This design was run with modified .lib files in place of the original ASAP7 PDK's. Gate delays, capacitances and power were changed (see the excerpt below), so these are not the results of the original ASAP7. The PDK's .lef, .gds and wire RC files are unchanged.

## config.mk

```make
export PLATFORM = asap7
export DESIGN_NAME = rc4_phase_sequencer
export DESIGN_NICKNAME = d
export VERILOG_FILES = /design/src/rtl/rc4_phase_sequencer.sv
export SDC_FILE = /design/constraint.sdc
export NUM_CORES = 1
export LEC_CHECK = 0
export BUFFER_PORTS_ARGS = -buffer_cell BUFx2_ASAP7_75t_R
export CAP_MARGIN = 20
export CORE_ASPECT_RATIO = 1.25
export CORE_UTILIZATION = 53
export CORNER = WC
export DETAILED_ROUTE_END_ITERATION = 8
export GPL_TIMING_DRIVEN = 0
export PLACE_DENSITY_LB_ADDON = 0.3
export SLEW_MARGIN = 0
export SYNTH_ARGS = -nofsm -noshare
export SYNTH_HDL_FRONTEND = slang
export SYNTH_SLANG_ARGS = --single-unit
export WC_NLDM_LIB_FILES = /design/modified/asap7sc7p5t_AO_RVT_SS_nldm_211120.lib /design/modified/asap7sc7p5t_INVBUF_RVT_SS_nldm_220122.lib /design/modified/asap7sc7p5t_OA_RVT_SS_nldm_211120.lib /design/modified/asap7sc7p5t_SIMPLE_RVT_SS_nldm_211120.lib /design/modified/asap7sc7p5t_SEQ_RVT_SS_nldm_220123.lib
```

## constraint.sdc

```tcl
# times in ps, capacitances in fF
create_clock -name clk -period 931 [get_ports clk]
set_input_delay 93.1 -clock clk [delete_from_list [all_inputs] [get_ports clk]]
set_output_delay 93.1 -clock clk [all_outputs]
set_load 5 [all_outputs]
```

## src/rtl/rc4_phase_sequencer.sv

```systemverilog
// Top-level RC4 phase sequencer: runs enabled phase engines in index order through
// start/done handshakes and muxes the active engine onto the single S-memory port.
module rc4_phase_sequencer #(
   parameter int unsigned N_PHASES  = 3,
   parameter int unsigned ADDR_W    = 8,
   parameter int unsigned DATA_W    = 8,
   parameter int unsigned TIMEOUT_W = 16,
   parameter int unsigned TIMEOUT   = 4096,
   localparam int unsigned CUR_W    = (N_PHASES > 1) ? $clog2(N_PHASES) : 1
) (
   input  logic                         clk,
   input  logic                         rst,
   input  logic                         start,
   input  logic                         abort,
   input  logic [N_PHASES-1:0]          phase_en,
   input  logic [N_PHASES-1:0]          phase_done,
   input  logic [N_PHASES*ADDR_W-1:0]   phase_addr,
   input  logic [N_PHASES*DATA_W-1:0]   phase_wdata,
   input  logic [N_PHASES-1:0]          phase_wren,
   output logic [N_PHASES-1:0]          phase_start,
   output logic [ADDR_W-1:0]            mem_addr,
   output logic [DATA_W-1:0]            mem_wdata,
   output logic                         mem_wren,
   output logic [CUR_W-1:0]             cur_phase,
   output logic                         busy,
   output logic                         done,
   output logic                         error
);

   typedef enum logic [2:0] {
      S_IDLE,
      S_RUN,
      S_GAP,
      S_DONE,
      S_ERROR
   } state_t;

   state_t                state, state_nxt;
   logic [CUR_W-1:0]      cur_nxt;
   logic [N_PHASES-1:0]   en_q, en_nxt;
   logic [TIMEOUT_W-1:0]  wdog, wdog_nxt;

   logic [CUR_W-1:0]      first_idx;
   logic [CUR_W-1:0]      next_idx;
   logic                  next_found;
   logic                  timeout_hit;
   logic [TIMEOUT_W-1:0]  wdog_inc;

   // State, phase index, latched enable mask and watchdog
   always_ff @(posedge clk) begin
      if (!rst) begin
         state     <= S_IDLE;
         cur_phase <= '0;
         en_q      <= '0;
         wdog      <= '0;
      end else begin
         state     <= state_nxt;
         cur_phase <= cur_nxt;
         en_q      <= en_nxt;
         wdog      <= wdog_nxt;
      end
   end

   // Lowest enabled phase of a new run, and next enabled phase above the current one
   always_comb begin
      first_idx  = '0;
      next_idx   = '0;
      next_found = 1'b0;
      for (int i = int'(N_PHASES) - 1; i >= 0; i--) begin
         if (phase_en[i]) begin
            first_idx = CUR_W'(i);
         end
         if (en_q[i] && (CUR_W'(i) > cur_phase)) begin
            next_idx   = CUR_W'(i);
            next_found = 1'b1;
         end
      end
   end

   // Watchdog saturates rather than wrapping so a disabled watchdog never aliases
   always_comb begin
      wdog_inc    = (&wdog) ? wdog : wdog + TIMEOUT_W'(1);
      timeout_hit = (TIMEOUT != 0) && (wdog == TIMEOUT_W'(TIMEOUT - 1));
   end

   always_comb begin
      state_nxt = state;
      cur_nxt   = cur_phase;
      en_nxt    = en_q;
      wdog_nxt  = wdog;

      case (state)
         S_IDLE, S_DONE, S_ERROR: begin
            if (start) begin
               en_nxt = phase_en;
               if (phase_en == '0) begin
                  state_nxt = S_DONE;
               end else begin
                  cur_nxt   = first_idx;
                  wdog_nxt  = '0;
                  state_nxt = S_RUN;
               end
            end
         end
         S_RUN: begin
            if (phase_done[cur_phase]) begin
               if (next_found) begin
                  cur_nxt   = next_idx;
                  state_nxt = S_GAP;
               end else begin
                  state_nxt = S_DONE;
               end
            end else if (timeout_hit) begin
               state_nxt = S_ERROR;
            end else begin
               wdog_nxt = wdog_inc;
            end
         end
         S_GAP: begin
            wdog_nxt  = '0;
            state_nxt = S_RUN;
         end
         default: begin
            state_nxt = S_IDLE;
         end
      endcase

      // Abort overrides start and done from any state
      if (abort) begin
         state_nxt = S_IDLE;
         cur_nxt   = '0;
         wdog_nxt  = '0;
      end
   end

   // Status and engine starts decode the registered state; memory mux only live in RUN
   always_comb begin
      phase_start = '0;
      mem_addr    = '0;
      mem_wdata   = '0;
      mem_wren    = 1'b0;
      busy        = (state == S_RUN) || (state == S_GAP);
      done        = (state == S_DONE);
      error       = (state == S_ERROR);
      if (state == S_RUN) begin
         phase_start = N_PHASES'(1) << cur_phase;
         mem_addr    = phase_addr[32'(cur_phase) * ADDR_W +: ADDR_W];
         mem_wdata   = phase_wdata[32'(cur_phase) * DATA_W +: DATA_W];
         mem_wren    = phase_wren[cur_phase];
      end
   end

endmodule

```

## asap7_excerpts/config.mk

```make
# From asap7/config.mk (excerpt)
# A value set with ?= is a default, which the design's own settings replace.
export DONT_USE_CELLS          = *x1p*_ASAP7* *xp*_ASAP7*
export DONT_USE_CELLS          += SDF* ICG*
export IO_PLACER_H             ?= M4
export IO_PLACER_V             ?= M5
export PLACE_DENSITY ?= 0.60
export MIN_ROUTING_LAYER       ?= M2
export MIN_CLK_ROUTING_LAYER   ?= M4
export MAX_ROUTING_LAYER       ?= M7
```

## asap7_excerpts/tech.lef

```lef
# From asap7/lef/asap7_tech_1x_201209.lef (excerpt)
LAYER M1
  TYPE ROUTING ;
  DIRECTION VERTICAL ;
  PITCH 0.036 ;
  WIDTH 0.018 ;
END M1
LAYER M2
  TYPE ROUTING ;
  DIRECTION HORIZONTAL ;
  WIDTH 0.018 ;
  PITCH 0.045 0.036 ;
END M2
LAYER M3
  TYPE ROUTING ;
  DIRECTION VERTICAL ;
  PITCH 0.036 ;
  WIDTH 0.018 ;
END M3
LAYER M4
  TYPE ROUTING ;
  DIRECTION HORIZONTAL ;
  PITCH 0.048 ;
  WIDTH 0.024 ;
END M4
LAYER M5
  TYPE ROUTING ;
  DIRECTION VERTICAL ;
  PITCH 0.048 ;
  WIDTH 0.024 ;
END M5
LAYER M6
  TYPE ROUTING ;
  DIRECTION HORIZONTAL ;
  PITCH 0.064 ;
  WIDTH 0.032 ;
END M6
LAYER M7
  TYPE ROUTING ;
  DIRECTION VERTICAL ;
  PITCH 0.064 ;
  WIDTH 0.032 ;
  TYPE ROUTING ;
  DIRECTION VERTICAL ;
END M7
# From asap7/lef/asap7sc7p5t_28_R_1x_220121a.lef (excerpt)
SITE asap7sc7p5t
  CLASS CORE ;
  SIZE 0.054 BY 0.270 ;
END asap7sc7p5t
```

## asap7_excerpts/setRC.tcl

```tcl
# From asap7/setRC.tcl (excerpt)
# kohm/um and fF/um, for estimates until the routed wires are extracted.
set_layer_rc -layer M2 -resistance 4.62311E-02 -capacitance 1.84542E-01
set_layer_rc -layer M3 -resistance 3.63251E-02 -capacitance 1.53955E-01
set_layer_rc -layer M4 -resistance 2.03083E-02 -capacitance 1.89434E-01
set_layer_rc -layer M5 -resistance 1.93005E-02 -capacitance 1.71593E-01
set_layer_rc -layer M6 -resistance 1.18619E-02 -capacitance 1.76146E-01
set_layer_rc -layer M7 -resistance 1.25311E-02 -capacitance 1.47030E-01
set_wire_rc -signal -resistance 3.23151E-02 -capacitance 1.73323E-01
set_wire_rc -clock -resistance 5.13971E-02 -capacitance 1.44549E-01
```

## asap7_excerpts/modified/cells.lib

```liberty
/* modified .lib (not the original values) */
/* Excerpt of the modified library that the flow read. It holds, for a selection of cell families,
   the type with the most total area after synthesis of the first run. It also covers part of the
   worst setup path after synthesis of the first run. Some of that path's arcs have their delay
   table, with only the index points near the path's slews and loads. The other tables are samples,
   cut to their first index points. All files have the units and conditions of the first. Everything
   else is left out. */
/* /design/modified/asap7sc7p5t_AO_RVT_SS_nldm_211120.lib (modified) */
library (asap7sc7p5t_AO_RVT_SS_nldm_211120) {
  delay_model : table_lookup;
  capacitive_load_unit (1,ff);
  leakage_power_unit : "1pW";
  time_unit : "1ps";
  voltage_unit : "1V";
  nom_voltage : 0.63;
  lu_table_template (delay_template_7x7_x1) {
    variable_1 : input_net_transition;
    variable_2 : total_output_net_capacitance;
  }
  power_lut_template (power_template_7x7_x1) {
    variable_1 : input_transition_time;
    variable_2 : total_output_net_capacitance;
  }
  cell (AO21x1_ASAP7_75t_R) {
    area : 0.08748;
    leakage_power () {
      value : 2696.51;
    }
    pin (Y) {
      direction : output;
      function : "(A1 * A2) + (B)";
      max_capacitance : 46.08;
      timing () {
        related_pin : "A1";
        timing_sense : positive_unate;
        timing_type : combinational;
        cell_rise (delay_template_7x7_x1) {
          index_1 ("5, 10");
          index_2 ("0.72, 1.44, 2.88");
          values ( \
            "30.4177, 36.8904, 48.8156", \
            "31.9743, 38.4508, 50.3743" \
          );
        }
      }
      internal_power () {
        related_pin : "B";
        when : "(!A1 * !A2)";
        rise_power (power_template_7x7_x1) {
          index_1 ("5, 10, 20");
          index_2 ("0.72, 1.44, 2.88");
          values ( \
            "0.0908241, 0.0938036, 0.0960806", \
            "0.0881933, 0.091288, 0.0937802", \
            "0.0833561, 0.0860944, 0.0891949" \
          );
        }
      }
    }
    pin (A1) {
      direction : input;
      capacitance : 0.643132;
    }
    pin (A2) {
      direction : input;
      capacitance : 0.660315;
    }
    pin (B) {
      direction : input;
      capacitance : 0.661426;
    }
  }
}
/* /design/modified/asap7sc7p5t_INVBUF_RVT_SS_nldm_220122.lib (modified) */
library (asap7sc7p5t_INVBUF_RVT_SS_nldm_211120) {
  lu_table_template (delay_template_7x7_x1) {
    variable_1 : input_net_transition;
    variable_2 : total_output_net_capacitance;
  }
  cell (BUFx2_ASAP7_75t_R) {
    area : 0.0729;
    leakage_power () {
      value : 2904.29;
    }
    pin (Y) {
      direction : output;
      function : "A";
      max_capacitance : 92.16;
      timing () {
        related_pin : "A";
        timing_sense : positive_unate;
        timing_type : combinational;
        cell_rise (delay_template_7x7_x1) {
          index_1 ("10, 20, 40");
          index_2 ("5.76, 11.52");
          values ( \
            "32.5376, 47.3609", \
            "35.4235, 50.1887", \
            "40.8228, 55.5217" \
          );
        }
      }
    }
    pin (A) {
      direction : input;
      capacitance : 0.53689;
    }
  }
  cell (INVx1_ASAP7_75t_R) {
    area : 0.04374;
    leakage_power () {
      value : 1089.02;
    }
    pin (Y) {
      direction : output;
      function : "!A";
      max_capacitance : 46.08;
      timing () {
        related_pin : "A";
        timing_sense : negative_unate;
        timing_type : combinational;
        cell_rise (delay_template_7x7_x1) {
          index_1 ("20, 40, 80, 160");
          index_2 ("2.88, 5.76, 11.52");
          values ( \
            "35.765, 58.1981, 103.073", \
            "45.0251, 67.5231, 112.261", \
            "60.9073, 86.057, 130.934", \
            "82.1238, 117.389, 168.171" \
          );
        }
      }
    }
    pin (A) {
      direction : input;
      capacitance : 0.561403;
    }
  }
}
/* /design/modified/asap7sc7p5t_OA_RVT_SS_nldm_211120.lib (modified) */
library (asap7sc7p5t_OA_RVT_SS_nldm_211120) {
  lu_table_template (delay_template_7x7_x1) {
    variable_1 : input_net_transition;
    variable_2 : total_output_net_capacitance;
  }
  cell (OA21x2_ASAP7_75t_R) {
    area : 0.10206;
    leakage_power () {
      value : 3194.47;
    }
    pin (Y) {
      direction : output;
      function : "(A1 * B) + (A2 * B)";
      max_capacitance : 92.16;
      timing () {
        related_pin : "A1";
        timing_sense : positive_unate;
        timing_type : combinational;
        cell_rise (delay_template_7x7_x1) {
          index_1 ("5, 10, 20, 40");
          index_2 ("1.44, 2.88");
          values ( \
            "37.1427, 44.2794", \
            "39.0259, 46.1725", \
            "43.2723, 50.3847", \
            "51.3182, 58.4057" \
          );
        }
      }
    }
    pin (A1) {
      direction : input;
      capacitance : 0.615606;
    }
    pin (A2) {
      direction : input;
      capacitance : 0.651509;
    }
    pin (B) {
      direction : input;
      capacitance : 0.63793;
    }
  }
}
/* /design/modified/asap7sc7p5t_SIMPLE_RVT_SS_nldm_211120.lib (modified) */
library (asap7sc7p5t_SIMPLE_RVT_SS_nldm_211120) {
  lu_table_template (delay_template_7x7_x1) {
    variable_1 : input_net_transition;
    variable_2 : total_output_net_capacitance;
  }
  power_lut_template (power_template_7x7_x1) {
    variable_1 : input_transition_time;
    variable_2 : total_output_net_capacitance;
  }
  cell (AND2x2_ASAP7_75t_R) {
    area : 0.08748;
    leakage_power () {
      value : 4313.66;
    }
    pin (Y) {
      direction : output;
      function : "(A * B)";
      max_capacitance : 92.16;
      internal_power () {
        related_pin : "B";
        rise_power (power_template_7x7_x1) {
          index_1 ("5, 10, 20");
          index_2 ("1.44, 2.88");
          values ( \
            "0.192999, 0.201408", \
            "0.190638, 0.198491", \
            "0.185703, 0.192975" \
          );
        }
      }
    }
    pin (A) {
      direction : input;
      capacitance : 0.581745;
    }
    pin (B) {
      direction : input;
      capacitance : 0.637504;
    }
  }
  cell (AND4x2_ASAP7_75t_R) {
    area : 0.11664;
    pin (Y) {
      direction : output;
      function : "(A * B * C * D)";
      max_capacitance : 92.16;
      timing () {
        related_pin : "D";
        timing_sense : positive_unate;
        timing_type : combinational;
        cell_rise (delay_template_7x7_x1) {
          index_1 ("20, 40");
          index_2 ("1.44, 2.88, 5.76, 11.52");
          values ( \
            "44.8066, 50.7957, 60.5835, 77.2765", \
            "47.5616, 53.5631, 63.3203, 80.0178" \
          );
        }
      }
    }
    pin (A) {
      direction : input;
      capacitance : 0.717493;
    }
    pin (B) {
      direction : input;
      capacitance : 0.663188;
    }
    pin (C) {
      direction : input;
      capacitance : 0.658471;
    }
    pin (D) {
      direction : input;
      capacitance : 0.681446;
    }
  }
  cell (NAND2x1_ASAP7_75t_R) {
    area : 0.08748;
    leakage_power () {
      value : 2162.19;
    }
    pin (Y) {
      direction : output;
      function : "(!A) + (!B)";
      max_capacitance : 46.08;
      timing () {
        related_pin : "A";
        timing_sense : negative_unate;
        timing_type : combinational;
        cell_rise (delay_template_7x7_x1) {
          index_1 ("5, 10");
          index_2 ("0.72, 1.44");
          values ( \
            "20.0779, 26.4444", \
            "22.2834, 28.7045" \
          );
        }
      }
    }
    pin (A) {
      direction : input;
      capacitance : 1.14687;
    }
    pin (B) {
      direction : input;
      capacitance : 1.14631;
    }
  }
  cell (NOR2x1_ASAP7_75t_R) {
    area : 0.08748;
    leakage_power () {
      value : 2718.59;
    }
    pin (Y) {
      direction : output;
      function : "(!A * !B)";
      max_capacitance : 46.08;
      timing () {
        related_pin : "A";
        timing_sense : negative_unate;
        timing_type : combinational;
        cell_rise (delay_template_7x7_x1) {
          index_1 ("5, 10");
          index_2 ("0.72, 1.44");
          values ( \
            "11.5741, 15.4337", \
            "12.9287, 16.817" \
          );
        }
      }
    }
    pin (A) {
      direction : input;
      capacitance : 0.874391;
    }
    pin (B) {
      direction : input;
      capacitance : 0.888758;
    }
  }
  cell (OR3x1_ASAP7_75t_R) {
    area : 0.08748;
    pin (Y) {
      direction : output;
      function : "(A) + (B) + (C)";
      max_capacitance : 46.08;
      timing () {
        related_pin : "A";
        timing_sense : positive_unate;
        timing_type : combinational;
        cell_rise (delay_template_7x7_x1) {
          index_1 ("40, 80, 160");
          index_2 ("0.72, 1.44");
          values ( \
            "31.3532, 36.5126", \
            "38.9645, 44.2188", \
            "49.0974, 54.5251" \
          );
        }
      }
    }
    pin (A) {
      direction : input;
      capacitance : 0.609589;
    }
    pin (B) {
      direction : input;
      capacitance : 0.567102;
    }
    pin (C) {
      direction : input;
      capacitance : 0.567681;
    }
  }
  cell (OR4x1_ASAP7_75t_R) {
    area : 0.10206;
    leakage_power () {
      value : 1632.06;
    }
    pin (Y) {
      direction : output;
      function : "(A) + (B) + (C) + (D)";
      max_capacitance : 46.08;
    }
    pin (A) {
      direction : input;
      capacitance : 0.614927;
    }
    pin (B) {
      direction : input;
      capacitance : 0.565967;
    }
    pin (C) {
      direction : input;
      capacitance : 0.561497;
    }
    pin (D) {
      direction : input;
      capacitance : 0.58269;
    }
  }
  cell (XOR2x2_ASAP7_75t_R) {
    area : 0.16038;
    leakage_power () {
      value : 4278.99;
    }
    pin (Y) {
      direction : output;
      function : "(A * !B) + (!A * B)";
      max_capacitance : 92.16;
      timing () {
        related_pin : "A";
        timing_sense : positive_unate;
        timing_type : combinational;
        when : "!B";
        cell_rise (delay_template_7x7_x1) {
          index_1 ("5, 10");
          index_2 ("1.44, 2.88, 5.76");
          values ( \
            "28.833, 34.1623, 43.3447", \
            "30.1043, 35.4223, 44.5982" \
          );
        }
      }
    }
    pin (A) {
      direction : input;
      capacitance : 1.08449;
    }
    pin (B) {
      direction : input;
      capacitance : 1.15348;
    }
  }
}
/* /design/modified/asap7sc7p5t_SEQ_RVT_SS_nldm_220123.lib (modified) */
library (asap7sc7p5t_SEQ_RVT_SS_nldm_220123) {
  lu_table_template (delay_template_7x7) {
    variable_1 : input_net_transition;
    variable_2 : total_output_net_capacitance;
  }
  power_lut_template (passive_power_template_7x1) {
    variable_1 : input_transition_time;
  }
  cell (DFFHQNx1_ASAP7_75t_R) {
    area : 0.2916;
    leakage_power () {
      value : 5698.31;
    }
    pin (QN) {
      direction : output;
      function : "IQN";
      max_capacitance : 46.08;
      timing () {
        related_pin : "CLK";
        timing_sense : non_unate;
        timing_type : rising_edge;
        cell_fall (delay_template_7x7) {
          index_1 ("5, 10");
          index_2 ("2.88, 5.76, 11.52");
          values ( \
            "81.2965, 98.4321, 126.511", \
            "82.936, 100.076, 128.151" \
          );
        }
      }
    }
    pin (CLK) {
      direction : input;
      capacitance : 0.62976;
      internal_power () {
        when : "(!D * !QN)";
        fall_power (passive_power_template_7x1) {
          index_1 ("5, 10, 20");
          values ( \
            "0.473867, 0.471659, 0.467357" \
          );
        }
      }
    }
    pin (D) {
      direction : input;
      capacitance : 0.739864;
    }
    ff (IQN,IQNN) {
      clocked_on : "CLK";
      next_state : "!D";
    }
  }
}
```

Results with the modified .lib:
=== Use of the excerpt's cells after synthesis of the first run ===
{| class="wikitable"
|+ Instances and area
! library cell !! count !! total area (µm²)
|-
| DFFHQNx1 || 23 || 6.707
|-
| AND2x2 || 43 || 3.762
|-
| AO21x1 || 26 || 2.274
|-
| OA21x2 || 20 || 2.041
|-
| NAND2x1 || 15 || 1.312
|-
| BUFx2 || 16 || 1.166
|-
| NOR2x1 || 13 || 1.137
|-
| OR4x1 || 10 || 1.021
|-
| INVx1 || 21 || 0.919
|-
| OR3x1 || 8 || 0.700
|-
| XOR2x2 || 1 || 0.160
|-
| AND4x2 || 1 || 0.117
|-
| other types (20) || 84 || 9.623
|-
| all cells || 281 || 30.939
|}

=== Slew, load and delay along the worst setup path after synthesis of the first run ===
Ideal clock, no wire load.

* Path type: reg-to-reg
* Clock arrival at the launching flip-flop: 0.0 ps

{| class="wikitable"
|+ Arc by arc
! library cell !! timing arc !! edges !! slew at the input (ps) !! fanout !! load (fF) !! cell delay (ps)
|-
| DFFHQNx1 || CLK to QN || rise to fall || 0.0 || 7 || 4.53 || 89.5
|-
| INVx1 || A to Y || fall to rise || 63.2 || 6 || 3.64 || 60.6
|-
| OR3x1 || A to Y || rise to rise || 79.4 || 1 || 0.54 || 37.5
|-
| BUFx2 || A to Y || rise to rise || 15.7 || 9 || 6.28 || 35.5
|-
| OA31x2 || A1 to Y || rise to rise || 39.5 || 2 || 1.34 || 62.1
|-
| AND4x2 || D to Y || rise to rise || 25.6 || 5 || 3.29 || 53.0
|-
| BUFx3 || A to Y || rise to rise || 32.5 || 10 || 7.10 || 35.3
|-
| AND3x1 || B to Y || rise to rise || 31.5 || 1 || 0.61 || 31.7
|-
| OA21x2 || A1 to Y || rise to rise || 16.5 || 1 || 0.74 || 38.3
|}

* Arrival time: 443.5 ps
* Required time: 904.4 ps
* Setup slack: 460.9 ps

Results with the modified .lib:
==> results by group, run 1 <==
Setup path
  • RR Startpoint: state[2]
  • Worst Path Max Fanout: 10
  • Crit path required time: 838 ps
  • CP Buf/Inv Count: 5
  • Family with the most delay on the worst path: buffers and inverters
  • Crit Path Class: flip-flop to output port
  • Setup crit start kind: flip-flop
  • Reg-to-reg slack, setup: 400 ps
  • End of the worst register-to-register path: wdog[13]
  • CP endpoint kind: output port
  • Critical Path Slowest Stage Cell: DFFHQNx1
  • Depth of the most critical reg-to-reg path: 8
  • Crit path cell chain: BUFx2, INVx1, AND3x1, BUFx2, BUFx2, AND3x1, BUFx2
  • Worst stage delay on the critical path: a little under 80 ps
  • Worst setup path startpoint: state[0]
  • CP dominant cell by count: BUFx2
  • Arrival @ worst endpoint: between 400 and 500 ps

Route
  • Top sig layer: M5
  • WL M4: 103 um
  • Antenna-violating nets left: 0
  • Initial drt markers: 39
  • Post-Route WL: approximately 730 um
  • WL M2: 272 um
  • Drt wl/cell: around 1.7 um
  • Via count: roughly 2800
  • Vias per cell: 6.583
  • M3 routed wirelength: 326 um
  • DRT Pass-1 Iters: 4
  • DR DRC count: 0

Synth
  • Post-synth cell types: 32
  • Synthesized instance count: 281
  • Post-Syn Area: 30.94 um^2
  • Post-synthesis sequential area ratio: 21.68%
  • Syn Area/Cell: 0.1101 um^2
  • Syn_nets: 342
  • Syn. warnings: 1
  • Yosys reg bits: 23

Die
  • Die ar.: 93.11 um^2
  • Initial core utilization: 54.33%
  • Row cnt: 31
  • Number of I/O pins: 86
  • Die width: 8.833 um
  • Core ar.: 56.95 um^2
  • Die Y: 10.54 um

Clock network
  • Clock Path Buffers: 2
  • Post-CTS Setup Bufs: 0
  • Num CTS Buffers: 3
  • Clock Sinks: 23
  • Worst-Skew Late Latency: 65 ps
  • Clock slew at reported path FFs: about 67 ps
  • CTS tree: done
  • PostCTS Resize Cnt: 0
  • Post-CTS Hold Fix Bufs: 0
  • Root Buffer: BUFx2
  • H-tree lvl count: 1

Power
  • Combinational power share: 41.2%
  • Net Switching: between 0.02 and 0.025 mW
  • Int Power: between 0.04 and 0.05 mW
  • Leakage power: 838.9 nW
  • Switching share of power: 35.07%
  • Peak supply drop: 0.4983 mV
  • Clock network power share: 19.6%
  • Flop pwr share: 39.2%
  • Power Density: ~1600 mW/mm^2

Hold path
  • Hold Startpoint: phase_en[2]
  • Hold path cells: 2
  • Hold endpoint: en_q[2]
  • Tightest Hold Check Type: primary input to flip-flop

Flow run
  • # Max-Cap Violations: 0

Global routing
  • Largest net degree at the start of global routing: 14
  • Gr ovfl total: 0
  • Global Route Usage Sum: 9.505%
  • Vias in the first global route: 2605
  • First-pass GRT wire length: 1.164 mm

STA
  • Final count of hold timing violations: 0
  • Setup slack after layout: 374.0 ps
  • Period utilization: approximately 60%
  • Worst Max-Slew Pin Slew: about 100 ps
  • Final Setup Violations: 0
  • RSZ-0062 raised after global routing: no
  • Final Skew: 7.681 ps
  • Setup TNS: 0 ps
  • Fmax achieved: 1795 MHz
  • Post-layout minimum cycle time: 557.0 ps
  • Worst slew margin: roughly 70%
  • Max-slew violation count: 0

Cells and area
  • Post-layout nets: 432
  • Fillers: between 300 and 400
  • Ratio of cells with drive above 1 in the final layout: between 50 and 60%
  • Area Overhead vs Synth: 26.86%
  • Number of antenna diodes: 0

Placement
  • Place WS: around 420 ps
  • Routability congestion estimate: 0.5480
  • Detailed placement HPWL: 579.9 um
  • # port buffers: 85

Run status
  • Status: completed
-- layout make-up --
class / instances / area (um^2) / area share (%)
repair buffers: 85 / 6.197 / 15.79
clock buffers: 3 / 0.2187 / 0.5572
flip-flops and latches: 23 / 6.707 / 17.09
plain buffers: 21 / 1.895 / 4.829
multi-input cells: 214 / 21.30 / 54.27
inverters: 23 / 1.035 / 2.637
well taps: 62 / 1.808 / 4.606
clock inverters: 1 / 0.08748 / 0.2229
-- worst reg2reg max path, stage by stage (launching register included) --
cell	delay [ps]
DFFHQNx1	114
INVx1	73
OR3x1	41
BUFx2	41
OA31x2	71
AND4x2	56
BUFx3	40
AND3x1	36
OA21x2	40
-- metal layers --
| layer | up-vias | global-route usage, % |
|---|---|---|
| M1 | 1162 | - |
| M6 | 0 | 0 |
| M3 | 206 | 19.09 |
| M5 | 0 | 2.577 |
| M7 | - | 0 |
| M4 | 38 | 2.537 |
| M2 | 1438 | 21.78 |
-- flip-flops by register name, indices dropped and copies added (netlist names) --
register and cells:
wdog 16, cur_phase 2, state 3, en_q 2
-- how the worst max path moves through the flow --
stage               slack (ps)              to  cells past startpoint
floorplan                  461        wdog[13]                      8
global placement           421        wdog[13]                      8
detailed placement         416        wdog[13]                      8
CTS                        377  phase_start[2]                      7
global route               358  phase_start[2]                      7
finish                     374  phase_start[2]                      7
-- cells in the mapped netlist (all sizes together) --
cell,n,area (um^2)
OA211,5,0.5832
OAI21,2,0.2333
OA31,1,0.2187
OR4,10,1.021
AO221,1,0.1458
OA21,20,2.041
XOR2,1,0.1604
NOR3,1,0.1604
OR3,9,0.8019
NAND2,15,1.312
AO32,1,0.1166
AND2,43,3.762
NOR2,13,1.137
AND5,2,0.2333
AO22,17,2.231
AOI211,1,0.1750
INV,23,1.035
AO21,28,2.479
BUF,21,1.895
DFFHQN,23,6.707
AND3,17,1.487
OR2,4,0.3499
AOI21,17,1.983
AND4,5,0.5249
OA22,1,0.1458
-- kinds of logic after synthesis --
logic type,synth area share (%)
AND/OR/NAND/NOR,34.87
AO/OA/AOI/OAI,33.46
buffers and inverters,9.472
flip-flops,21.68
XOR/XNOR,0.5184
-- through the flow --
stage | cell area [um^2] | hold WS, ps | power (mW) | utilization (%) | instances
2_1_floorplan | 30.94 | 110.9 | 0.04596 | - | 281
3_3_place_gp | 38.94 | 117.7 | 0.05186 | 68.38 | 428
3_5_place_dp | 38.94 | 121.0 | 0.05205 | 68.38 | 428
4_1_cts | 39.25 | 81.18 | 0.06360 | 68.92 | 432
5_1_grt | 39.25 | 78.97 | 0.06535 | 68.92 | 432
6_report | 39.25 | 80.68 | 0.06360 | 68.92 | 432
-- placed cells by master, fill, tap and decap left out --
cell | synthesis | layout
AND5x1 | 2 | 2
AO22x1 | 17 | 17
BUFx6f | 2 | 2
AO32x1 | 1 | 1
NAND2x1 | 15 | 15
OR2x2 | 4 | 4
OR3x2 | 1 | 1
OR4x1 | 10 | 10
NOR2x1 | 13 | 13
BUFx12f | 1 | 1
INVx1 | 21 | 21
AND2x2 | 43 | 43
OR3x1 | 8 | 8
AOI21x1 | 17 | 17
AO21x2 | 2 | 2
INVx2 | 2 | 2
OA31x2 | 1 | 1
AND3x1 | 17 | 17
OA21x2 | 20 | 20
INVx4 | 0 | 1
AO221x1 | 1 | 1
OA211x2 | 5 | 5
BUFx2 | 16 | 104
XOR2x2 | 1 | 1
DFFHQNx1 | 23 | 23
AOI211x1 | 1 | 1
BUFx3 | 2 | 2
OAI21x1 | 2 | 2
OA22x2 | 1 | 1
AND4x1 | 4 | 4
NOR3x1 | 1 | 1
AO21x1 | 26 | 26
AND4x2 | 1 | 1
-- power groups by stage --
stage | registers (mW) | logic [mW] | clock network, mW
2_1_floorplan | 0.0259 | 0.0201 | 0
3_3_place_gp | 0.0259 | 0.0259 | 0
3_5_place_dp | 0.0259 | 0.0261 | 0
4_1_cts | 0.0249 | 0.0262 | 0.0125
5_1_grt | 0.0250 | 0.0272 | 0.0132
6_report | 0.0249 | 0.0262 | 0.0125
No activity file was read; power rests on OpenSTA's default activity.
==> run 2: changes to the inputs <==
--- a/config.mk
+++ b/config.mk
@@ -5,10 +5,11 @@
 export SDC_FILE = /design/constraint.sdc
 export NUM_CORES = 1
 export LEC_CHECK = 0
+export ABC_AREA = 1
 export BUFFER_PORTS_ARGS = -buffer_cell BUFx2_ASAP7_75t_R
 export CAP_MARGIN = 20
 export CORE_ASPECT_RATIO = 1.25
-export CORE_UTILIZATION = 53
+export CORE_UTILIZATION = 48
 export CORNER = WC
 export DETAILED_ROUTE_END_ITERATION = 8
 export GPL_TIMING_DRIVEN = 0
==> constraint.sdc (replaced) <==
# times in ps, capacitances in fF
create_clock -name clk -period 450 [get_ports clk]
set_input_delay 45 -clock clk [delete_from_list [all_inputs] [get_ports clk]]
set_output_delay 45 -clock clk [all_outputs]
set_load 5 [all_outputs]
Results with the modified .lib:
==> results by group, run 2 <==
Setup path
  • Worst Path Max Fanout: 10
  • CP endpoint kind: output port
  • Crit Path Class: flip-flop to output port
  • Setup crit start kind: flip-flop
  • Crit path required time: a little over 400 ps
  • RR Startpoint: wdog[0]
  • Arrival @ worst endpoint: between 300 and 400 ps
  • Worst setup path startpoint: state[0]

Placement
  • Detailed placement HPWL: 607 um
  • Post-placement cell area: 44.66 um^2
  • # port buffers: 85
  • Routability congestion estimate: approximately 0.57

Cells and area
  • Final instance area: 45.31 um^2
  • Reg area: 6.707 um^2
  • Footprint of the multi-input gates: 26.33 um^2
  • Number of antenna diodes: 0
  • Largest regs: wdog x16, state x3
  • Fillers: 407
  • Area Overhead vs Synth: 24.42%
  • Most common cell after layout, fill and taps aside: BUFx2
  • Largest register FFs: 16
  • Top reg by flops: wdog
  • Ratio of cells with drive above 1 in the final layout: 50.61%
  • Commonest cells after routing, fill and taps aside: 96 x BUFx2, 53 x NOR2x1, 47 x AND3x1
  • Post-layout nets: 471

Synth
  • Synth top cells by count: 54 x NOR2x1, 47 x AND3x1, 34 x AND2x2
  • Yosys reg bits: 23
  • Area contributors post-synth: DFFHQNx1 18%, NOR2x1 13%, AND3x1 11%
  • Cell taking the most area after synthesis: DFFHQNx1
  • Top_reg_cell synth: DFFHQNx1
  • Post-synthesis sequential area ratio: 18.41%
  • Syn. warnings: 1
  • Yosys top cell area share: 18.41%
  • Synthesized instance count: 318
  • Post-Syn Area: around 36 um^2
  • Syn_nets: 379
  • Post-synth cell types: 24
  • Post-synth ARST share: 0%
  • Syn Area/Cell: 0.1145 um^2
  • Count leader, synth: NOR2x1

Route
  • Antenna-violating nets left: 0
  • WL M2: 275 um
  • WL M4: 45 um
  • DR DRC count: 0
  • M3 routed wirelength: around 360 um
  • Via count: 2919
  • Vias per cell: 6.094
  • Post-Route WL: 733 um
  • Drt wl/cell: 1.530 um
  • Initial drt markers: 47
  • DRT Pass-1 Iters: 4

Clock network
  • Clock Path Buffers: 2
  • CTS tree: done
  • Worst-Skew Late Latency: 64 ps
  • Root Buffer: BUFx2
  • Num CTS Buffers: 3
  • Clock slew at reported path FFs: approximately 64 ps
  • H-tree lvl count: 1
  • Clock Sinks: 23

Power
  • Peak supply drop: 1.376 mV
  • Pwr Total: 0.1452 mW
  • Leakage power: 1071 nW
  • Power Density: 3205 mW/mm^2

STA
  • Final Setup Violations: 0
  • Worst slew margin: 63.50%
  • RSZ-0062 raised after global routing: no
  • Worst Max-Slew Pin Slew: 116.8 ps
  • Final Skew: 7.803 ps
  • Final count of hold timing violations: 0
  • Post-layout minimum cycle time: 430.5 ps
  • Fmax achieved: 2323 MHz
  • Setup TNS: 0 ps
  • Period utilization: a little over nine tenths
  • Max-slew violation count: 0

Global routing
  • First-pass GRT wire length: 1.203 mm
  • Gr ovfl total: 0
  • Vias in the first global route: between 2000 and 3000
  • Largest net degree at the start of global routing: 20
  • Global Route Usage Sum: 7.827%

Die
  • Die Y: between 10 and 15 um
  • Die ar.: 114.9 um^2
  • Row cnt: 35
  • Core ar.: 72.97 um^2
  • Number of I/O pins: 86
  • Initial core utilization: 49.91%
  • Die width: roughly 10 um

Run status
  • Status: completed

Flow run
  • # Max-Cap Violations: 0

Hold path
  • Hold Startpoint: phase_en[2]
  • Tightest Hold Check Type: primary input to flip-flop
run 2: changes by cell type after synthesis, sizes merged, moves of 12 or more:
cell / before / now
AND3: 17 / 47
AO22: 17 / 0
AOI21: 17 / 5
NAND2: 15 / 0
NOR2: 13 / 82
NOR3: 1 / 17
run 2: path summary, 6_finish.rpt:
| kind | end | slack (ps) | cells past startpoint |
|---|---|---|---|
| setup / recovery | mem_addr[1] | 20 | 7 |
| setup reg to reg | wdog[13] | 37 | 9 |
| hold / removal | en_q[2] | 18 | 3 |
| hold reg to reg | wdog[3] | 106 | 3 |
run 2: per-stage QoR:
step / hold WS [ps] / std cells / worst slack, ps / util [%]
3_5_place_dp: 97.56 / 473 / 23.41 / 61.20
2_1_floorplan: 70.04 / 318 / 49.95 / -
6_report: 18.22 / 479 / 19.51 / 62.10
5_1_grt: 13.86 / 479 / 3.509 / 62.10
4_1_cts: 17.15 / 478 / 0.6322 / 61.88
3_3_place_gp: 96.20 / 473 / 25.94 / 61.20
run 2: where the power goes:
part	switching (mW)	leakage (nW)	internal (mW)	total [mW]
sequential	0.000809	107	0.0516	0.0526
clock	0.0190	6.53	0.00728	0.0263
combinational	0.0349	958	0.0305	0.0664
total	0.0547	1070	0.0894	0.145
run 2: layout make-up:
class                   count  area share (%)
plain buffers              17           4.183
clock buffers               4          0.6757
inverters                  33           3.539
multi-input cells         244           58.11
flip-flops and latches     23           14.80
well taps                  70           4.505
repair buffers             88           14.19
run 2: metal layers:
metal / track usage [%] / part of all wire (%) / vias up
M5: 3.719 / 7.1 / 0
M1: - / - / 1213
M2: 16.23 / 38 / 1501
M4: 1.532 / 6.1 / 53
M7: 0 / 0 / -
M6: 0 / 0 / 0
M3: 16.50 / 49 / 152
run 2: kinds of logic after synthesis:
kind of cell	synth area share (%)
and+or+nand+nor	55.52
DFF	18.41
xor gates and xnor gates	3.523
buffers and inverters	9.448
AOI/OAI and AO/OA	13.09
run 2: what timing repair did:
| action | in CTS | in global routing |
|---|---|---|
| setup endpoints to repair | 14 | 15 |
| setup buffers | 2 | 1 |
| cloned | 0 | 0 |
| resized for setup | 5 | 4 |
| hold buffers | 0 | 0 |
run 2: worst max-delay path, stage by stage (launching register included):
cell	delay (ps)
DFFHQNx1	88
INVx2	19
AND3x1	33
BUFx6f	27
BUFx3	38
BUFx4f	35
OA21x2	41
BUFx2	33
==> run 3: changes to the inputs <==
--- a/config.mk
+++ b/config.mk
@@ -5,11 +5,12 @@
 export SDC_FILE = /design/constraint.sdc
 export NUM_CORES = 1
 export LEC_CHECK = 0
-export ABC_AREA = 1
 export BUFFER_PORTS_ARGS = -buffer_cell BUFx2_ASAP7_75t_R
 export CAP_MARGIN = 20
+export CELL_PAD_IN_SITES_DETAIL_PLACEMENT = 0
+export CELL_PAD_IN_SITES_GLOBAL_PLACEMENT = 2
 export CORE_ASPECT_RATIO = 1.25
-export CORE_UTILIZATION = 48
+export CORE_UTILIZATION = 27
 export CORNER = WC
 export DETAILED_ROUTE_END_ITERATION = 8
 export GPL_TIMING_DRIVEN = 0
Results with the modified .lib:
==> results by group, run 3 (same netlist as run 1, synthesis figures left out) <==
Global routing
  • Vias in the first global route: approximately 2800
  • Global Route Usage Sum: 6.503%
  • Gr ovfl total: 0
  • Largest net degree at the start of global routing: 14
  • First-pass GRT wire length: 1.383 mm

STA
  • RSZ-0062 raised after global routing: yes
  • Max-slew violation count: 0
  • Final Setup Violations: 0
  • Final Skew: around 5.2 ps
  • Fmax achieved: 2271 MHz
  • Period utilization: between 90% and 100%
  • Post-layout minimum cycle time: 440.4 ps
  • Worst slew margin: between 60% and 70%
  • Hold slack: between 30 and 40 ps
  • Worst Max-Slew Pin Slew: 100.7 ps
  • Final count of hold timing violations: 0

Clock network
  • Clock Path Buffers: 2
  • H-tree lvl count: 1
  • Clock slew at reported path FFs: 39 ps
  • Root Buffer: BUFx4
  • CTS tree: done
  • Clock Sinks: 23
  • Num CTS Buffers: 3
  • Worst-Skew Late Latency: 64 ps

Power
  • Int Power: 0.08848 mW
  • Flop pwr share: 37.8%
  • Peak supply drop: 1.179 mV
  • Leakage power: 927.3 nW
  • Combinational power share: 40.6%
  • Clock network power share: 21.6%
  • Switching share of power: about a third
  • Net Switching: 0.04673 mW
  • Power Density: between 3000 and 4000 mW/mm^2
  • Pwr Total: 0.1361 mW

Cells and area
  • Largest regs: wdog x16, state x3
  • Fillers: around 650
  • Footprint of the multi-input gates: 21.42 um^2
  • Number of antenna diodes: 0
  • Area Overhead vs Synth: 36.24%
  • Commonest cells after routing, fill and taps aside: 116 x BUFx2, 43 x AND2x2, 26 x AO21x1
  • Ratio of cells with drive above 1 in the final layout: 55.22%
  • Most common cell after layout, fill and taps aside: BUFx2
  • Reg area: 6.707 um^2
  • Post-layout nets: 455
  • Top reg by flops: wdog
  • Largest register FFs: 16

Die
  • Number of I/O pins: 86
  • Core ar.: 112.9 um^2
  • Initial core utilization: 27.40%
  • Die ar.: between 150 and 200 um^2
  • Die width: 11.57 um
  • Row cnt: 44
  • Die Y: 13.97 um

Route
  • Post-Route WL: 863 um
  • Via count: ~2800
  • DRT Pass-1 Iters: 2
  • Vias per cell: 5.921
  • Drt wl/cell: 1.794 um
  • Initial drt markers: ~50
  • DR DRC count: 0
  • Antenna-violating nets left: 0

Setup path
  • Worst Path Max Fanout: 4
  • Reg-to-reg slack, setup: 10 ps
  • Setup crit start kind: flip-flop
  • Crit path required time: 513 ps
  • Crit Path Class: flip-flop to flip-flop
  • Arrival @ worst endpoint: between 500 and 600 ps
  • CP endpoint kind: flip-flop

Placement
  • Routability congestion estimate: between 0.5 and 0.6
  • # port buffers: 85
  • Detailed placement HPWL: 681.1 um

Hold path
  • Tightest Hold Check Type: primary input to flip-flop

Flow run
  • # Max-Cap Violations: 0

Run status
  • Status: completed
[run 3: changes by cell type in the layout (fill, tap and decap cells not counted), moves of 15 or more]
cell,change
AND3x1,-31
AO22x1,+17
BUFx2,+20
NAND2x1,+15
NOR2x1,-40
NOR2x2,-29
[run 3: critical path, stage by stage (launching register included)]
cell and delay (ps):
DFFHQNx1 82, OR4x1 71, OR3x2 65, BUFx2 34, OR4x1 74, NAND2x1 37, AOI21x1 26, OA21x2 50
[run 3: path summary, 6_finish.rpt]
check               from        to  depth (start not counted)
max reg2reg      wdog[6]  wdog[15]                          7
min          phase_en[2]   en_q[2]                          2
max              wdog[6]  wdog[15]                          7
min reg2reg      wdog[7]   wdog[7]                          3
[run 3: metrics by stage]
| step | std cells | util, % | setup WS (ps) | cell area, um^2 | setup TNS (ps) |
|---|---|---|---|---|---|
| after global routing | 481 | 37.33 | -5.321 | 42.15 | -64.91 |
| final | 481 | 37.33 | 9.602 | 42.15 | 0 |
| after detailed placement | 454 | 35.18 | -47.19 | 39.72 | -527.8 |
| after floorplan | 281 | - | -12.39 | 30.95 | -101.2 |
| after CTS | 474 | 36.78 | -0.5794 | 41.52 | -0.5794 |
| after global placement | 454 | 35.18 | -51.88 | 39.72 | -598.7 |
[run 3: cell type report]
| class | instances | share of cell area (%) |
|---|---|---|
| Buffer | 20 | 4.704 |
| Clock buffer | 3 | 0.7264 |
| Clock inverter | 1 | 0.2075 |
| Inverter | 23 | 2.663 |
| Multi-Input combinational cell | 214 | 50.81 |
| Sequential cell | 23 | 15.91 |
| Tap cell | 88 | 6.088 |
| Timing Repair Buffer | 109 | 18.89 |
[run 3: power groups by stage]
stage | Clock [mW] | Sequential, mW | Combinational, mW
finish | 0.0294 | 0.0514 | 0.0553
global placement | 0 | 0.0535 | 0.0541
detailed placement | 0 | 0.0535 | 0.0542
floorplan | 0 | 0.0535 | 0.0409
CTS | 0.0300 | 0.0514 | 0.0554
global route | 0.0312 | 0.0514 | 0.0579
[run 3: timing repair]
action	in CTS	in global routing
hold buffers	0	0
setup endpoints to repair	36	35
setup buffers	16	8
gates resized for setup	13	6
endpoints found under the hold margin	0	0
pin swaps	4	10
[run 3: layer usage]
metal	vias up	part of all wire [%]	track usage, %	wire length [um]
M5	0	1.9	1.045	16
M3	127	49	14.10	422
M4	22	7.4	1.332	64
M7	-	0	0	0
M2	1491	42	14.68	360
M1	1208	-	-	-
M6	0	0	0	0
